This design was run with a modified .lib file in place of the original IHP SG13G2 PDK's. Gate delays, capacitances and power were changed (see the excerpt below), so these are not the results of the original IHP SG13G2. The PDK's .lef, .gds and wire RC files are unchanged.

[config.mk]
export PLATFORM = ihp-sg13g2
export DESIGN_NAME = tilt_dist_sq
export DESIGN_NICKNAME = d
export VERILOG_FILES = /design/src/rtl/tilt_dist_sq.sv
export SDC_FILE = /design/constraint.sdc
export NUM_CORES = 1
export LEC_CHECK = 0
export BUFFER_PORTS_ARGS = -buffer_cell sg13g2_buf_4
export CORE_MARGIN = 22
export CORE_UTILIZATION = 60
export DETAILED_ROUTE_END_ITERATION = 8
export LIB_FILES = /design/modified/sg13g2_stdcell_typ_1p20V_25C.lib
export PLACE_DENSITY = 0.92
export SLEW_MARGIN = 10
export SYNTH_ARGS = -nofsm -noshare
export SYNTH_HDL_FRONTEND = slang
export SYNTH_SLANG_ARGS = --single-unit
[constraint.sdc]
create_clock -name clk -period 5.8 [get_ports clk]
set_clock_uncertainty 0.05 [all_clocks]
set_input_delay 1.16 -clock clk [delete_from_list [all_inputs] [get_ports clk]]
set_output_delay 1.16 -clock clk [all_outputs]
set_load 0.05 [all_outputs]
[src/rtl/tilt_dist_sq.sv]
// ============================================================================
// Module   : tilt_dist_sq
// Purpose  : Sequential dx^2 + dy^2 shift-add engine feeding the tilt sqrt.
//            Build macro TILT_DIST_RADIX4_EN selects 2 bits/cycle (N = 6).
// Revision : 1.0 - initial release
// ============================================================================
`default_nettype none

module tilt_dist_sq (
   input  logic        clk,
   input  logic        reset,
   input  logic        start,
   input  logic [10:0] dx,
   input  logic [10:0] dy,
   output logic        busy,
   output logic        done,
   output logic [21:0] sum_sq
);

`ifdef TILT_DIST_RADIX4_EN
   localparam int c_mw   = 12;
   localparam int c_n    = 6;
   localparam int c_step = 2;
`else
   localparam int c_mw   = 11;
   localparam int c_n    = 11;
   localparam int c_step = 1;
`endif

   typedef enum logic [1:0] {
      S_IDLE   = 2'd0,
      S_SQ_X   = 2'd1,
      S_SQ_Y   = 2'd2,
      S_FINISH = 2'd3
   } state_t;

   state_t            r_state;
   state_t            w_next;
   logic [21:0]       r_acc;
   logic [21:0]       r_mcand;
   logic [c_mw-1:0]   r_mplier;
   logic [10:0]       r_mag_y;
   logic [3:0]        r_cnt;
   logic              r_done;
   logic [21:0]       r_sum;
   logic [10:0]       w_mag_x;
   logic [10:0]       w_mag_y;
   logic [21:0]       w_pp;
   logic              w_last;

   // 11-bit wrap of the negation maps -1024 onto magnitude 1024
   assign w_mag_x = dx[10] ? (~dx + 11'd1) : dx;
   assign w_mag_y = dy[10] ? (~dy + 11'd1) : dy;
   assign w_last  = (r_cnt == 4'd1);

`ifdef TILT_DIST_RADIX4_EN
   always_comb begin
      w_pp = 22'd0;
      case (r_mplier[1:0])
         2'd1:    w_pp = r_mcand;
         2'd2:    w_pp = r_mcand << 1;
         2'd3:    w_pp = r_mcand + (r_mcand << 1);
         default: w_pp = 22'd0;
      endcase
   end
`else
   assign w_pp = r_mplier[0] ? r_mcand : 22'd0;
`endif

   always_comb begin
      w_next = r_state;
      busy   = 1'b0;
      case (r_state)
         S_IDLE:   if (start) w_next = S_SQ_X;
         S_SQ_X: begin
            busy = 1'b1;
            if (w_last) w_next = S_SQ_Y;
         end
         S_SQ_Y: begin
            busy = 1'b1;
            if (w_last) w_next = S_FINISH;
         end
         S_FINISH: w_next = S_IDLE;
         default:  w_next = S_IDLE;
      endcase
   end

   always_ff @(posedge clk) begin
      if (!reset) r_state <= S_IDLE;
      else        r_state <= w_next;
   end

   always_ff @(posedge clk) begin
      if (!reset) begin
         r_acc    <= 22'd0;
         r_mcand  <= 22'd0;
         r_mplier <= '0;
         r_mag_y  <= 11'd0;
         r_cnt    <= 4'd0;
         r_done   <= 1'b0;
         r_sum    <= 22'd0;
      end else begin
         r_done <= 1'b0;
         case (r_state)
            S_IDLE: begin
               if (start) begin
                  r_acc    <= 22'd0;
                  r_cnt    <= 4'(c_n);
                  r_mcand  <= 22'(w_mag_x);
                  r_mplier <= c_mw'(w_mag_x);
                  r_mag_y  <= w_mag_y;
               end
            end
            S_SQ_X: begin
               r_acc    <= r_acc + w_pp;
               r_mcand  <= r_mcand << c_step;
               r_mplier <= r_mplier >> c_step;
               r_cnt    <= r_cnt - 4'd1;
               // reload operands for the second square on the final step
               if (w_last) begin
                  r_mcand  <= 22'(r_mag_y);
                  r_mplier <= c_mw'(r_mag_y);
                  r_cnt    <= 4'(c_n);
               end
            end
            S_SQ_Y: begin
               r_acc    <= r_acc + w_pp;
               r_mcand  <= r_mcand << c_step;
               r_mplier <= r_mplier >> c_step;
               r_cnt    <= r_cnt - 4'd1;
            end
            S_FINISH: begin
               r_sum  <= r_acc;
               r_done <= 1'b1;
            end
            default: ;
         endcase
      end
   end

   assign done   = r_done;
   assign sum_sq = r_sum;

endmodule

`default_nettype wire

[ihp-sg13g2_excerpts/config.mk]
# Some lines of ihp-sg13g2/config.mk
# A value set with ?= is a default, which the design's own settings replace.
export DONT_USE_CELLS += \
sg13g2_lgcp_1 \
sg13g2_sighold \
sg13g2_slgcp_1 \
sg13g2_dfrbp_2
export IO_PLACER_V ?= Metal2
export IO_PLACER_H ?= Metal3
export CORE_MARGIN ?= 17.5
export PLACE_DENSITY ?= 0.65
export MIN_ROUTING_LAYER    ?= Metal2
export MAX_ROUTING_LAYER    ?= Metal5
[ihp-sg13g2_excerpts/tech.lef]
# Some lines of ihp-sg13g2/lef/sg13g2_tech.lef
LAYER Metal1
  TYPE ROUTING ;
  DIRECTION HORIZONTAL ;
  PITCH 0.42 ;
  WIDTH 0.16 ;
END Metal1
LAYER Metal2
  TYPE ROUTING ;
  DIRECTION VERTICAL ;
  PITCH 0.48 ;
  WIDTH 0.20 ;
END Metal2
LAYER Metal3
  TYPE ROUTING ;
  DIRECTION HORIZONTAL ;
  PITCH 0.42 ;
  WIDTH 0.20 ;
END Metal3
LAYER Metal4
  TYPE ROUTING ;
  DIRECTION VERTICAL ;
  PITCH 0.48 ;
  WIDTH 0.20 ;
END Metal4
LAYER Metal5
  TYPE ROUTING ;
  DIRECTION HORIZONTAL ;
  PITCH 0.42 ;
  WIDTH 0.20 ;
END Metal5
# Some lines of ihp-sg13g2/lef/sg13g2_stdcell.lef
SITE CoreSite
  CLASS CORE ;
  SIZE 0.48 BY 3.78 ;
END CoreSite
[ihp-sg13g2_excerpts/setRC.tcl]
# Some lines of ihp-sg13g2/setRC.tcl
# kohm/um and pF/um, for estimates until the routed wires are extracted.
set_layer_rc -layer Metal2 -resistance 2.53519E-03 -capacitance 1.69121E-04
set_layer_rc -layer Metal3 -resistance 1.54329E-03 -capacitance 1.82832E-04
set_layer_rc -layer Metal4 -resistance 6.31424E-04 -capacitance 1.66454E-04
set_layer_rc -layer Metal5 -resistance 6.84051E-04 -capacitance 8.57431E-05
set_wire_rc -signal -resistance 2.07259E-03 -capacitance 1.73072E-04
set_wire_rc -clock -resistance 2.48603E-03 -capacitance 1.44812E-04
[ihp-sg13g2_excerpts/modified/cells.lib]
/* modified .lib (not the original values) */
/* Excerpt of the modified library that the flow read. It holds, for a selection of cell families,
   the type with the most instances after synthesis of run 1. Some cells of the worst setup path
   after synthesis of run 1 are included. Delay tables are given for some arcs of that path, cut to
   the rows and columns near its slews and loads. The other tables are samples, cut to their first
   index points. Everything else is left out. */
/* /design/modified/sg13g2_stdcell_typ_1p20V_25C.lib (modified) */
library (sg13g2_stdcell_typ_1p20V_25C) {
  delay_model : table_lookup;
  capacitive_load_unit (1,pf);
  leakage_power_unit : "1pW";
  time_unit : "1ns";
  voltage_unit : "1V";
  input_threshold_pct_fall : 50;
  input_threshold_pct_rise : 50;
  nom_voltage : 1.2;
  output_threshold_pct_fall : 50;
  output_threshold_pct_rise : 50;
  slew_lower_threshold_pct_fall : 20;
  slew_lower_threshold_pct_rise : 20;
  slew_upper_threshold_pct_fall : 80;
  slew_upper_threshold_pct_rise : 80;
  power_lut_template (POWER_7x7ds1) {
    variable_1 : input_transition_time;
    variable_2 : total_output_net_capacitance;
  }
  lu_table_template (TIMING_DELAY_7x7ds1) {
    variable_1 : input_net_transition;
    variable_2 : total_output_net_capacitance;
  }
  power_lut_template (passive_POWER_7x1ds1) {
    variable_1 : input_transition_time;
  }
  cell (sg13g2_a21oi_1) {
    area : 9.072;
    cell_leakage_power : 109.898;
    pin (Y) {
      direction : "output";
      function : "!((A1*A2)+B1)";
      timing () {
        related_pin : "A1";
        timing_sense : negative_unate;
        timing_type : combinational;
        cell_rise (TIMING_DELAY_7x7ds1) {
          index_1 ("0.0186, 0.0966, 0.174");
          index_2 ("0.001, 0.0234");
          values ( \
            "0.0558231, 0.212657", \
            "0.0864509, 0.251283", \
            "0.103217, 0.283758" \
          );
        }
      }
      internal_power () {
        related_pin : "B1";
        rise_power (POWER_7x7ds1) {
          index_1 ("0.0186, 0.0966, 0.174");
          index_2 ("0.001, 0.0234");
          values ( \
            "0.00141106, 0.0016926", \
            "0.00137366, 0.00153601", \
            "0.00147055, 0.00148784" \
          );
        }
      }
    }
    pin (A1) {
      direction : "input";
      capacitance : 0.00316462;
    }
    pin (A2) {
      direction : "input";
      capacitance : 0.00320196;
    }
    pin (B1) {
      direction : "input";
      capacitance : 0.0030222;
    }
  }
  cell (sg13g2_and2_1) {
    area : 9.072;
    cell_leakage_power : 107.336;
    pin (X) {
      direction : "output";
      function : "(A*B)";
      timing () {
        related_pin : "B";
        timing_sense : positive_unate;
        timing_type : combinational;
        cell_rise (TIMING_DELAY_7x7ds1) {
          index_1 ("0.0186, 0.0966");
          index_2 ("0.001, 0.0234");
          values ( \
            "0.138186, 0.272429", \
            "0.198475, 0.334257" \
          );
        }
      }
    }
    pin (A) {
      direction : "input";
      capacitance : 0.00269511;
    }
    pin (B) {
      direction : "input";
      capacitance : 0.00268829;
    }
  }
  cell (sg13g2_buf_1) {
    area : 7.2576;
    cell_leakage_power : 68.3965;
    pin (X) {
      direction : "output";
      function : "A";
      timing () {
        related_pin : "A";
        timing_sense : positive_unate;
        timing_type : combinational;
        cell_rise (TIMING_DELAY_7x7ds1) {
          index_1 ("0.0186, 0.0966");
          index_2 ("0.001, 0.0234, 0.039");
          values ( \
            "0.0834975, 0.193729, 0.266937", \
            "0.139397, 0.250703, 0.32403" \
          );
        }
      }
    }
    pin (A) {
      direction : "input";
      capacitance : 0.00165227;
    }
  }
  cell (sg13g2_dfrbpq_1) {
    area : 48.9888;
    cell_leakage_power : 239.943;
    pin (Q) {
      direction : "output";
      function : "IQ";
      timing () {
        related_pin : "CLK";
        timing_sense : non_unate;
        timing_type : rising_edge;
        cell_rise (TIMING_DELAY_7x7ds1) {
          index_1 ("0.0186, 0.0966, 0.174");
          index_2 ("0.001, 0.0234");
          values ( \
            "0.189138, 0.268083", \
            "0.234598, 0.314239", \
            "0.265658, 0.345152" \
          );
        }
      }
    }
    pin (CLK) {
      direction : "input";
      capacitance : 0.00293586;
      internal_power () {
        rise_power (passive_POWER_7x1ds1) {
          index_1 ("0.0186, 0.0966, 0.174");
          values ( \
            "0.00740136, 0.00714254, 0.00716022" \
          );
        }
      }
    }
    pin (D) {
      direction : "input";
      capacitance : 0.0015048;
    }
    pin (RESET_B) {
      direction : "input";
      capacitance : 0.00539186;
    }
    ff (IQ,IQN) {
      clear : "RESET_B'";
      clocked_on : "CLK";
      next_state : "D";
    }
  }
  cell (sg13g2_inv_1) {
    area : 5.4432;
    cell_leakage_power : 34.0217;
    pin (Y) {
      direction : "output";
      function : "!(A)";
      timing () {
        related_pin : "A";
        timing_sense : negative_unate;
        timing_type : combinational;
        cell_rise (TIMING_DELAY_7x7ds1) {
          index_1 ("0.0186, 0.0966");
          index_2 ("0.001, 0.0234, 0.039");
          values ( \
            "0.0392786, 0.162153, 0.244742", \
            "0.0760818, 0.243294, 0.329173" \
          );
        }
      }
    }
    pin (A) {
      direction : "input";
      capacitance : 0.00318287;
    }
  }
  cell (sg13g2_mux2_1) {
    area : 18.144;
    cell_leakage_power : 192.144;
    pin (X) {
      direction : "output";
      function : "(!S*A0)+(S*A1)";
      timing () {
        related_pin : "A0";
        timing_sense : positive_unate;
        timing_type : combinational;
        cell_rise (TIMING_DELAY_7x7ds1) {
          index_1 ("0.0186, 0.0966, 0.174");
          index_2 ("0.001, 0.0234, 0.039");
          values ( \
            "0.0979808, 0.185564, 0.240616", \
            "0.142025, 0.230021, 0.285192", \
            "0.171996, 0.2611, 0.316449" \
          );
        }
      }
    }
    pin (A0) {
      direction : "input";
      capacitance : 0.00244688;
    }
    pin (A1) {
      direction : "input";
      capacitance : 0.00253846;
    }
    pin (S) {
      direction : "input";
      capacitance : 0.00444427;
    }
  }
  cell (sg13g2_nand2_1) {
    area : 7.2576;
    cell_leakage_power : 60.1217;
    pin (Y) {
      direction : "output";
      function : "!(A*B)";
    }
    pin (A) {
      direction : "input";
      capacitance : 0.00216445;
    }
    pin (B) {
      direction : "input";
      capacitance : 0.00223359;
    }
  }
  cell (sg13g2_nand2b_1) {
    area : 9.072;
    pin (Y) {
      direction : "output";
      function : "!(!A_N*B)";
      timing () {
        related_pin : "B";
        timing_sense : negative_unate;
        timing_type : combinational;
        cell_fall (TIMING_DELAY_7x7ds1) {
          index_1 ("0.0966, 0.174");
          index_2 ("0.001, 0.0234");
          values ( \
            "0.126008, 0.34601", \
            "0.155377, 0.409592" \
          );
        }
      }
    }
    pin (A_N) {
      direction : "input";
      capacitance : 0.00168163;
    }
    pin (B) {
      direction : "input";
      capacitance : 0.00226903;
    }
  }
  cell (sg13g2_nor2_1) {
    area : 7.2576;
    cell_leakage_power : 64.6803;
    pin (Y) {
      direction : "output";
      function : "!(A+B)";
      internal_power () {
        related_pin : "B";
        rise_power (POWER_7x7ds1) {
          index_1 ("0.0186, 0.0966, 0.174");
          index_2 ("0.001, 0.0234");
          values ( \
            "0.0019538, 0.00231924", \
            "0.00188083, 0.00209769", \
            "0.00201561, 0.00207834" \
          );
        }
      }
    }
    pin (A) {
      direction : "input";
      capacitance : 0.00282783;
    }
    pin (B) {
      direction : "input";
      capacitance : 0.00271473;
    }
  }
  cell (sg13g2_nor3_1) {
    area : 9.072;
    pin (Y) {
      direction : "output";
      function : "!(A+B+C)";
      timing () {
        related_pin : "A";
        timing_sense : negative_unate;
        timing_type : combinational;
        cell_rise (TIMING_DELAY_7x7ds1) {
          index_1 ("0.0186, 0.0966");
          index_2 ("0.001, 0.0234, 0.039");
          values ( \
            "0.130503, 0.468523, 0.700641", \
            "0.173978, 0.515073, 0.747918" \
          );
        }
      }
    }
    pin (A) {
      direction : "input";
      capacitance : 0.00280021;
    }
    pin (B) {
      direction : "input";
      capacitance : 0.0028107;
    }
    pin (C) {
      direction : "input";
      capacitance : 0.00269585;
    }
  }
  cell (sg13g2_o21ai_1) {
    area : 9.072;
    cell_leakage_power : 86.1152;
    pin (Y) {
      direction : "output";
      function : "!((A1+A2)*B1)";
      timing () {
        related_pin : "A2";
        timing_sense : negative_unate;
        timing_type : combinational;
        cell_rise (TIMING_DELAY_7x7ds1) {
          index_1 ("0.0186, 0.0966, 0.174");
          index_2 ("0.001, 0.0234, 0.039");
          values ( \
            "0.0713502, 0.263964, 0.394958", \
            "0.107235, 0.30743, 0.438854", \
            "0.132421, 0.34989, 0.481848" \
          );
        }
      }
    }
    pin (A1) {
      direction : "input";
      capacitance : 0.00323669;
    }
    pin (A2) {
      direction : "input";
      capacitance : 0.00320698;
    }
    pin (B1) {
      direction : "input";
      capacitance : 0.00308124;
    }
  }
  cell (sg13g2_or2_1) {
    area : 9.072;
    cell_leakage_power : 57.4475;
    pin (X) {
      direction : "output";
      function : "(A+B)";
      timing () {
        related_pin : "A";
        timing_sense : positive_unate;
        timing_type : combinational;
        cell_rise (TIMING_DELAY_7x7ds1) {
          index_1 ("0.0186, 0.0966");
          index_2 ("0.001, 0.0234");
          values ( \
            "0.0721494, 0.156596", \
            "0.119719, 0.204836" \
          );
        }
      }
    }
    pin (A) {
      direction : "input";
      capacitance : 0.00209844;
    }
    pin (B) {
      direction : "input";
      capacitance : 0.00195255;
    }
  }
  cell (sg13g2_tiehi) {
    area : 7.2576;
    cell_leakage_power : 42.3883;
    pin (L_HI) {
      direction : "output";
      function : "1";
    }
  }
  cell (sg13g2_xnor2_1) {
    area : 14.5152;
    cell_leakage_power : 89.5928;
    pin (Y) {
      direction : "output";
      function : "!(A^B)";
    }
    pin (A) {
      direction : "input";
      capacitance : 0.00550935;
    }
    pin (B) {
      direction : "input";
      capacitance : 0.00498654;
    }
  }
  cell (sg13g2_xor2_1) {
    area : 14.5152;
    pin (X) {
      direction : "output";
      function : "(A^B)";
      timing () {
        related_pin : "B";
        timing_sense : non_unate;
        timing_type : combinational;
        cell_fall (TIMING_DELAY_7x7ds1) {
          index_1 ("0.0966, 0.174, 0.3294");
          index_2 ("0.001, 0.0234");
          values ( \
            "0.0834634, 0.214879", \
            "0.105827, 0.260121", \
            "0.136716, 0.331502" \
          );
        }
      }
    }
    pin (A) {
      direction : "input";
      capacitance : 0.00563036;
    }
    pin (B) {
      direction : "input";
      capacitance : 0.0050329;
    }
  }
}
The following results are with the modified .lib, not the original.
# Use of the excerpt's cells after synthesis of run 1
# synth_cell_usage
lib_cell	count	area_um2
nor2_1	108	783.8
dfrbpq_1	95	4653.9
a21oi_1	85	771.1
nand2_1	75	544.3
buf_1	64	464.5
o21ai_1	51	462.7
inv_1	36	196.0
xnor2_1	26	377.4
nor3_1	22	199.6
nand2b_1	13	117.9
and2_1	12	108.9
xor2_1	9	130.6
or2_1	8	72.6
mux2_1	4	72.6
tiehi	1	7.3
types not in the excerpt (19)	219	2567.7
total	828	11530.8

# Slew, load and delay along the worst setup path after synthesis of run 1
# OpenSTA, ideal clock, no wires.
# synth_path_start
path_type	input port to flip-flop
port_arrival_ns	1.1600
# synth_arcs
lib_cell	pins	edge_in_out	input_transition_ns	fanout	output_load_pF	cell_delay_ns
nor3_1	A->Y	fall->rise	0.0000	2	0.0049	0.1792
nor2b_1	B_N->Y	rise->rise	0.1696	2	0.0049	0.2530
nor2b_1	B_N->Y	rise->rise	0.1036	2	0.0049	0.2217
nor2b_1	B_N->Y	rise->rise	0.1022	2	0.0049	0.2210
nor2b_1	B_N->Y	rise->rise	0.1022	2	0.0052	0.2233
nand2b_1	B->Y	rise->fall	0.1052	3	0.0079	0.1984
o21ai_1	A2->Y	fall->rise	0.1386	1	0.0051	0.1594
xor2_1	B->X	rise->fall	0.1262	1	0.0030	0.1047
o21ai_1	A2->Y	fall->rise	0.0705	1	0.0027	0.1106
and2_1	B->X	rise->rise	0.0959	1	0.0015	0.2010
# synth_path_end
arrival_ns	3.0324
required_ns	5.5968
slack_ns	2.5644

The following results are with the modified .lib, not the original.
==> run metrics, run 1 <==
status=finished with violations; failing checks=max-fanout violations; Final nets=996; hold path endpoint=r_mag_y[4]$_SDFFE_PN0P_; worst hold stages=2; Mapped Area=11500 sq um; max-cap check violation count=0; Worst Path Required=6.13 ns; setup violators final=0; Detail Route Antenna Nets=0; largest net degree at the start of global routing=17; n_taps=0; Setup TNS=0 ns; crit path kind=register to register; CP Max Fanout=8; Hold Fails Final Rpt=0; FF-to-FF Start=r_mplier[0]$_SDFFE_PN0P_; R2R Setup Slk=2.00 ns; P_leak=292 nW; Residual DRC=0; die area=33400 sq um; Final Max Slew Viols=0; first-pass GRT wire length=34500 um; # port buffers=48; Die W=183 um; RD Place Congestion=0.516; commonest non-fill, non-tap cell in the layout=nor2_1; Core Footprint=18800 sq um; R2R depth=13; FF/Latch Area=4650 sq um; WP buf/inv=4; commonest cells after routing, fill and taps aside=nor2_1 (108), dfrbpq_1 (95), tiehi (95); clock-pin slew on the worst setup and hold paths=0.07 ns; routed len/inst=21.7 um; synthesis-to-finish area growth=12.4%; worst slew pin tran=0.634 ns; Metal4 GRT Util=0.0812%; Synth Instances=828; hold buffer count at cts=0; register area share after synthesis=40.4%; slew margin rel.=74.7%; Multi-input gate area=5800 sq um; Crit Reg-Reg Endpoint=r_acc[21]$_SDFFE_PN0P_; cells along the critical path=buf_1 -> buf_1 -> inv_1 -> buf_1 -> a21oi_1 -> nand3_1 -> nor4_1 -> a221oi_1 -> nand3_1 -> a22oi_1 -> nor2_2 -> nand4_1 -> nand4_1; PostCTS Resize Cnt=0; vias in the first global route=5737; GRT busiest layer=Metal2; worst skew pair latency=0.56 ns; vias per inst=6.15; clk sinks=95; clock root buffer=buf_4; TritonCTS clock tree=built; Power Density=82.7 nW/um^2; register bit total from synthesis=95; Die Ht=183 um; Internal=0.789 mW; Initial Utilization=61.3%; switching power=0.283 mW; Metal3 GRT Util=13.6%; max-fanout violation count=1; max incr delay on CP=0.33 ns; post-CTS setup buffer count=0; sw frac=26.4%; fin crit share=65.6%; Slowest cell on crit path=buf_1; drt pass-1 iters=4; all-layer global routing usage=8.66%; final core utilization=68.9%; part of the power in registers=58.9%; peak supply drop=1010 uV; startpoint types=register; minimum clock period=3.80 ns; Clock Tree Buf Depth=2; # rows=36; Comb power frac=14.1%; power share of the clock group=27.0%; CP endpoint kind=register; fill count=973; dpl hpwl=16600 um; initial antenna violation count=0; Netlist cell types=34; crit path DAT=4.14 ns; CTS H-Tree Depth=4; Hold Crit Class=register to register; Synth Flop Type=dfrbpq_1; Metal2 global-route usage=21.9%; DR vias=5970; Worst path top cell family by delay=simple AND/OR/NAND/NOR gates; synthesis warning total=1; share of post-route cells with drive strength above 1=7.32%; RSZ-0062 raised after global routing=false; fmax=263 MHz; final WL=21100 um; io pins=49; First DRT Iteration DRCs=413; synthesized area per cell=13.9 sq um; CTS buffer count=17; grt ovf=0; cell mode on critical path=buf_1; min-delay src=r_mag_y[4]$_SDFFE_PN0P_; Antenna Cells=0
power by group through the flow:
stage                     Sequential, mW  Clock [mW]  Combinational [mW]
after CTS                          0.632       0.298               0.149
after floorplan                    0.632           0               0.119
after detailed placement           0.644           0               0.148
after global placement             0.643           0               0.142
final                              0.632       0.289               0.151
after global routing               0.634       0.324               0.172
layer usage:
metal	up-vias	wire length, um
Metal5	-	0
Metal4	0	1100
Metal3	214	9460
Metal2	2648	10500
Metal1	3108	-
per-stage QoR:
step / setup slack, ns / cells / instance area (sq um) / hold WS, ns / total power [mW]
4_1_cts: 2.09 / 970 / 13000 / 0.367 / 1.08
6_report: 2.00 / 970 / 13000 / 0.365 / 1.07
5_1_grt: 1.64 / 970 / 13000 / 0.389 / 1.13
2_1_floorplan: 2.56 / 922 / 12200 / 0.308 / 0.751
3_3_place_gp: 2.25 / 952 / 12600 / 0.329 / 0.785
3_5_place_dp: 2.06 / 952 / 12600 / 0.344 / 0.792
flip-flops by register name, indices dropped and copies added (netlist names):
| signal | cells |
|---|---|
| done | 1 |
| r_acc | 22 |
| r_cnt | 4 |
| r_mag_y | 11 |
| r_mcand | 22 |
| r_mplier | 11 |
| r_state | 2 |
| sum_sq | 22 |
cell usage after synthesis, types with 13 or more instances:
master	instances	area share, %
o21ai_1	51	4.0
a21oi_1	85	6.7
nor2_1	108	6.8
xnor2_1	26	3.3
buf_2	15	1.2
a221oi_1	26	3.3
nor2b_1	16	1.3
nand3_1	52	4.1
dfrbpq_1	95	40
buf_1	64	4.0
a22oi_1	40	3.8
inv_1	36	1.7
nand2b_1	13	1.0
nor3_1	22	1.7
nand2_1	75	4.7
cells by family (layout without fill, tap and decap cells):
kind of cell / Yosys count / after routing / share of synthesized area, %
AND/OR/NAND/NOR: 350 / 350 / 26.0
AO/OA/AOI/OAI: 215 / 215 / 19.2
buffers and inverters: 128 / 176 / 9.33
flip-flops: 95 / 95 / 40.4
XOR/XNOR: 35 / 35 / 4.41
multiplexers: 4 / 4 / 0.629
other: 1 / 95 / 0.0629
area by class of cell:
class,count,share of cell area (%)
clock buffers,17,3.02
clock inverters,1,0.0420
inverters,36,1.51
multi-input cells,604,44.7
flip-flops and latches,95,35.9
tie cells,95,5.32
repair buffers,122,9.52
how the worst max path moves through the flow:
stage	from	to	slack [ns]	cells after the start
6_report	r_mplier[0]$_SDFFE_PN0P_	r_acc[21]$_SDFFE_PN0P_	2.00	13
5_1_grt	r_mplier[0]$_SDFFE_PN0P_	r_acc[21]$_SDFFE_PN0P_	1.64	13
4_1_cts	r_mplier[0]$_SDFFE_PN0P_	r_acc[21]$_SDFFE_PN0P_	2.09	13
3_5_place_dp	dx[0]	r_mplier[9]$_SDFFE_PN0P_	2.06	11
3_3_place_gp	dx[0]	r_mplier[9]$_SDFFE_PN0P_	2.25	11
2_1_floorplan	dy[0]	r_mag_y[9]$_SDFFE_PN0P_	2.56	10
worst reg2reg max path, stage delays in order, from the launching register on:
cell,delay (ns)
dfrbpq_1,0.30
buf_1,0.31
buf_1,0.33
inv_1,0.31
buf_1,0.31
a21oi_1,0.15
nand3_1,0.30
nor4_1,0.30
a221oi_1,0.28
nand3_1,0.21
a22oi_1,0.13
nor2_2,0.17
nand4_1,0.30
nand4_1,0.18
Note: power is estimated with default switching activity, not from simulation.
==> run 2, diff against run 1 <==
--- a/config.mk
+++ b/config.mk
@@ -5,12 +5,13 @@
 export SDC_FILE = /design/constraint.sdc
 export NUM_CORES = 1
 export LEC_CHECK = 0
+export ABC_AREA = 1
 export BUFFER_PORTS_ARGS = -buffer_cell sg13g2_buf_4
 export CORE_MARGIN = 22
 export CORE_UTILIZATION = 60
 export DETAILED_ROUTE_END_ITERATION = 8
 export LIB_FILES = /design/modified/sg13g2_stdcell_typ_1p20V_25C.lib
-export PLACE_DENSITY = 0.92
+export PLACE_DENSITY = 0.93
 export SLEW_MARGIN = 10
 export SYNTH_ARGS = -nofsm -noshare
 export SYNTH_HDL_FRONTEND = slang
==> constraint.sdc (replaced) <==
create_clock -name clk -period 3.7 [get_ports clk]
set_clock_uncertainty 0.05 [all_clocks]
set_input_delay 0.74 -clock clk [delete_from_list [all_inputs] [get_ports clk]]
set_output_delay 0.74 -clock clk [all_outputs]
set_load 0.05 [all_outputs]
The following results are with the modified .lib, not the original.
==> run metrics, run 2 <==
max-fanout violation count=1; FF-to-FF Start=r_mplier[0]$_SDFFE_PN0P_; Final Max Slew Viols=0; Multi-input gate area=4230 sq um; clock root buffer=buf_4; io pins=49; # port buffers=48; Synth top area share=48.5%; Metal3 GRT Util=12.7%; failing checks=max-fanout violations; Synth Flop Type=dfrbpq_1; share of post-route cells with drive strength above 1=11.8%; synthesized area per cell=14.7 sq um; Final nets=858; # rows=33; startpoint types=register; Hold Fails Final Rpt=0; Metal4 WL=1190 um; Metal4 GRT Util=0.473%; R2R Setup Slk=0.13 ns; fmax=280 MHz; Power Density=141 nW/um^2; CP endpoint kind=register; Detail Route Antenna Nets=0; fin crit share=96.4%; Setup crit end=r_acc[21]$_SDFFE_PN0P_; final WL=18200 um; vias in the first global route=4826; leading area contributor after synthesis=dfrbpq_1; fill count=708; Metal2 global-route usage=22.9%; worst slew pin tran=0.554 ns; largest net degree at the start of global routing=17; Metal3 wire length=7640 um; CP Max Fanout=8; top cells by count, synth=a21oi_1 (104), dfrbpq_1 (95), nor2_1 (88); Mapped Area=9600 sq um; register area share after synthesis=48.5%; Die Ht=170 um; initial antenna violation count=0; routed len/inst=21.9 um; worst hold stages=2; largest cells by area after synthesis=dfrbpq_1 (48%), a21oi_1 (9.8%), nor2_1 (6.7%); CTS H-Tree Depth=4; all-layer global routing usage=8.68%; n_taps=0; Slowest cell on crit path=dfrbpq_2; max incr delay on CP=0.30 ns; wire length on Metal2=9400 um; first-pass GRT wire length=29400 um; die area=29100 sq um; Netlist cell types=29; worst skew pair latency=0.54 ns; RD Place Congestion=0.524; crit path kind=register to register; synthesis warning total=1; cells along the critical path=buf_8 -> a21oi_1 -> inv_1 -> a21oi_1 -> nor2b_1 -> o21ai_1 -> a21oi_1 -> o21ai_1 -> a21oi_2 -> a21oi_1 -> nor3_1 -> o21ai_1 -> a21oi_2 -> a21oi_1 -> o21ai_1 -> a21oi_2 -> nor2_2 -> nand2_1 -> a21oi_1 -> nand2b_1 -> a21oi_1 -> nor2b_1; drt pass-1 iters=5; crit path DAT=3.93 ns; dpl ws=0.0640 ns; P_leak=231 nW; clock-pin slew on the worst setup and hold paths=0.07 ns; grt ovf=0; cell mode on critical path=a21oi_1; status=finished with violations; Initial Utilization=61.0%; Die W=170 um; RSZ-0062 raised after global routing=true; most common cell in the synthesized netlist=a21oi_1; R2R depth=22; Crit Reg-Reg Endpoint=r_acc[21]$_SDFFE_PN0P_; hold buffer count at cts=0; register bit total from synthesis=95; TritonCTS clock tree=built; fin area=11500 sq um; clk sinks=95; peak supply drop=2800 uV; Setup crit start=r_mplier[0]$_SDFFE_PN0P_; commonest non-fill, non-tap cell in the layout=a21oi_1; Worst Setup Slack, final=0.134 ns; Synth Instances=652; setup violators final=0; CTS buffer count=17; minimum clock period=3.57 ns; vias per inst=6.00; synthesis-to-finish area growth=19.7%; dpl hpwl=14300 um; placed cell area=11000 sq um; Clock Tree Buf Depth=2; DR vias=4990; max-cap check violation count=0; commonest cells after routing, fill and taps aside=a21oi_1 (103), tiehi (95), dfrbpq_1 (94); First DRT Iteration DRCs=380; Hold Crit Class=register to register; Worst Path Required=4.06 ns; FF/Latch Area=4660 sq um; slew margin rel.=77.9%; Residual DRC=0; Core Footprint=15700 sq um; Antenna Cells=0; GRT busiest layer=Metal2
-- run 2: changes by cell type after synthesis, moves of 20 or more --
cell	delta
buf_1	-34
nor2_1	-20
inv_1	+35
a221oi_1	-23
nand2_1	-45
nand3_1	-31
-- run 2: worst min-delay path by stage --
stage	endpoint	from	slack (ns)
3_3_place_gp	r_mag_y[0]$_SDFFE_PN0P_	r_mag_y[0]$_SDFFE_PN0P_	0.33
4_1_cts	r_mag_y[0]$_SDFFE_PN0P_	r_mag_y[0]$_SDFFE_PN0P_	0.37
5_1_grt	r_mag_y[1]$_SDFFE_PN0P_	reset	0.38
2_1_floorplan	r_mag_y[0]$_SDFFE_PN0P_	r_mag_y[0]$_SDFFE_PN0P_	0.31
6_report	r_mag_y[0]$_SDFFE_PN0P_	r_mag_y[0]$_SDFFE_PN0P_	0.36
3_5_place_dp	r_mag_y[1]$_SDFFE_PN0P_	r_mag_y[1]$_SDFFE_PN0P_	0.35
-- run 2: kinds of logic (layout without fill, tap and decap cells) --
| family | Yosys count | after routing | share of synthesized area [%] |
|---|---|---|---|
| AND/OR/NAND/NOR | 192 | 192 | 16.3 |
| XOR/XNOR | 25 | 25 | 3.78 |
| AO/OA/AOI/OAI | 231 | 231 | 23.8 |
| buffers and inverters | 108 | 194 | 7.60 |
| flip-flops | 95 | 95 | 48.5 |
| other | 1 | 95 | 0.0756 |
-- run 2: worst max-delay path: cells and delay by family, from the launching register on --
family / cells / cell delay [ns]
compound gates: 14 / 1.94
buf+inv: 2 / 0.27
simple gates: 6 / 0.87
flops: 1 / 0.30
-- run 2: layer usage --
| layer | up-vias | share of wire, % |
|---|---|---|
| Metal5 | - | 0 |
| Metal4 | 0 | 6.5 |
| Metal3 | 222 | 42 |
| Metal2 | 2211 | 52 |
| Metal1 | 2557 | - |
-- run 2: cell type report --
type / instances / area share (%)
clock buffers: 17 / 3.41
repair buffers: 105 / 9.83
clock inverters: 1 / 0.0474
inverters: 71 / 3.38
flip-flops and latches: 95 / 40.5
multi-input cells: 448 / 36.8
tie cells: 95 / 6.00
-- run 2: power by group --
part	switching, mW	internal [mW]	total (mW)
clock	0.238	0.209	0.448
combinational	0.138	0.0479	0.186
sequential	0.0251	0.962	0.987
-- run 2: stage by stage --
step	utilization (%)	power [mW]	setup TNS, ns	std cells	hold WS, ns
2_1_floorplan	-	1.12	0	746	0.312
3_3_place_gp	70.0	1.17	0	810	0.330
3_5_place_dp	70.0	1.18	0	810	0.346
4_1_cts	72.5	1.62	0	828	0.372
5_1_grt	73.0	1.69	-0.126	832	0.378
6_report	73.0	1.62	0	832	0.361
-- run 2: what timing repair did --
item | in CTS | in global routing
resized for setup | 0 | 10
setup buffers | 0 | 4
endpoints found under the setup margin | 0 | 5
==> run 3, diff against run 2 <==
--- a/config.mk
+++ b/config.mk
@@ -12,6 +12,7 @@
 export DETAILED_ROUTE_END_ITERATION = 8
 export LIB_FILES = /design/modified/sg13g2_stdcell_typ_1p20V_25C.lib
 export PLACE_DENSITY = 0.93
+export RECOVER_POWER = 100
 export SLEW_MARGIN = 10
 export SYNTH_ARGS = -nofsm -noshare
 export SYNTH_HDL_FRONTEND = slang
==> constraint.sdc (replaced) <==
create_clock -name clk -period 3.7 [get_ports clk]
set_clock_uncertainty 0.05 [all_clocks]
set_input_delay 0.37 -clock clk [delete_from_list [all_inputs] [get_ports clk]]
set_output_delay 0.37 -clock clk [all_outputs]
set_load 0.05 [all_outputs]
The following results are with the modified .lib, not the original.
==> run metrics, run 3 (synthesis gave the netlist of run 2 again) <==
status=finished with violations; failing checks=max-fanout violations; Min Hold Slack=0.0571 ns; Hold Fails Final Rpt=0; final WL=18800 um; CTS H-Tree Depth=4; RSZ-0062 raised after global routing=true; dpl hpwl=14500 um; Comb power frac=11.5%; dpl ws=-0.191 ns; Final nets=868; Clock Tree Buf Depth=2; share of post-route cells with drive strength above 1=9.38%; DR vias=5117; fill count=718; RD Place Congestion=0.524; max-cap check violation count=0; Hold Crit Class=input pin to register; cells along the critical path=nand2_2 -> nor2_2 -> buf_1 -> a21oi_1 -> nor2b_1 -> o21ai_1 -> a21oi_1 -> o21ai_1 -> a21oi_2 -> a21oi_1 -> nor3_2 -> o21ai_1 -> a21oi_2 -> a21oi_2 -> o21ai_1 -> a21oi_2 -> nor2_2 -> nand2_2 -> a21oi_1 -> nand2b_1 -> a21oi_1 -> nor2b_1; # port buffers=48; CP Max Fanout=7; all-layer global routing usage=8.79%; Final Max Slew Viols=0; commonest non-fill, non-tap cell in the layout=a21oi_1; max-fanout violation count=1; worst skew pair latency=0.56 ns; fin area=11400 sq um; Initial Utilization=61.0%; vias per inst=6.08; io pins=49; largest net degree at the start of global routing=17; Power Density=142 nW/um^2; max incr delay on CP=0.30 ns; First DRT Iteration DRCs=376; clock-pin slew on the worst setup and hold paths=0.07 ns; crit path DAT=4.01 ns; Antenna Cells=0; routed len/inst=22.3 um; Metal2 global-route usage=23.4%; R2R Setup Slk=0.06 ns; CP endpoint kind=register; crit path kind=register to register; startpoint types=register; peak supply drop=2700 uV; grt ovf=0; cell mode on critical path=a21oi_1; synthesis-to-finish area growth=18.8%; worst slew pin tran=0.581 ns; Worst Setup Slack, final=0.0602 ns; P_leak=231 nW; Metal4 GRT Util=0.394%; Internal=1.22 mW; Die Ht=170 um; Metal3 GRT Util=12.7%; setup violators final=0; vias in the first global route=4840; drt pass-1 iters=5; Die W=170 um; FF/Latch Area=4660 sq um; switching power=0.406 mW; fin crit share=98.4%; initial antenna violation count=0; Core Footprint=15700 sq um; Worst Path Required=4.07 ns; clk sinks=95; Slowest cell on crit path=dfrbpq_2; commonest cells after routing, fill and taps aside=a21oi_1 (100), tiehi (95), dfrbpq_1 (93); first-pass GRT wire length=29700 um; n_taps=0; GRT busiest layer=Metal2; minimum clock period=3.64 ns; TritonCTS clock tree=built; sw frac=25.0%; Residual DRC=0; die area=29100 sq um; power share of the clock group=27.7%; fmax=275 MHz; part of the power in registers=60.8%; slew margin rel.=76.8%; clock root buffer=buf_4; CTS buffer count=17; placed cell area=11000 sq um; Detail Route Antenna Nets=0; Multi-input gate area=4260 sq um; final core utilization=72.4%; # rows=33
==> run 3: critical path: cells and delay by family (launching register included) <==
| kind | cells | cell delay [ns] |
|---|---|---|
| buffers and inverters | 1 | 0.18 |
| DFF | 1 | 0.30 |
| and+or+nand+nor | 8 | 1.17 |
| AOI/OAI and AO/OA | 13 | 1.79 |
==> run 3: metal layers <==
layer	up-vias	wire length (um)
Metal1	2578	-
Metal2	2271	9700
Metal3	265	7690
Metal4	3	1390
Metal5	-	6
==> run 3: final timing paths <==
check                                              start                      end  cells past startpoint
worst max register to register  r_mplier[0]$_SDFFE_PN0P_   r_acc[21]$_SDFFE_PN0P_                     22
worst min-delay path                               dy[3]  r_mag_y[3]$_SDFFE_PN0P_                      3
worst min register to register   sum_sq[12]$_SDFFE_PN0P_  sum_sq[12]$_SDFFE_PN0P_                      2
worst max-delay path            r_mplier[0]$_SDFFE_PN0P_   r_acc[21]$_SDFFE_PN0P_                     22
==> run 3: power by group through the flow <==
stage | logic (mW) | clock network, mW | registers, mW
6_report | 0.186 | 0.451 | 0.987
5_1_grt | 0.209 | 0.498 | 0.989
4_1_cts | 0.182 | 0.462 | 0.986
3_5_place_dp | 0.178 | 0 | 1.00
3_3_place_gp | 0.167 | 0 | 1.00
2_1_floorplan | 0.121 | 0 | 1.00
==> run 3: final cells by class <==
| type | instances | share of cell area (%) |
|---|---|---|
| clock buffer | 17 | 3.44 |
| timing repair buffer | 115 | 8.91 |
| tie | 95 | 6.05 |
| sequential | 95 | 40.8 |
| clock inverter | 1 | 0.0477 |
| inverter | 71 | 3.40 |
| multi-input combinational | 448 | 37.3 |
==> run 3: stage by stage <==
step                cells  power (mW)  TNS [ns]
floorplan             746        1.12         0
global placement      810        1.17         0
detailed placement    810        1.18    -0.191
CTS                   830        1.63         0
global route          842        1.70    -0.294
finish                842        1.62         0
==> run 3: what timing repair did <==
item | in CTS | in global routing
gates resized for setup | 5 | 14
pin swaps | 2 | 12
setup buffers | 2 | 12
hold buffers | 0 | 0
endpoints found under the setup margin | 2 | 5
endpoints found under the hold margin | 0 | 0
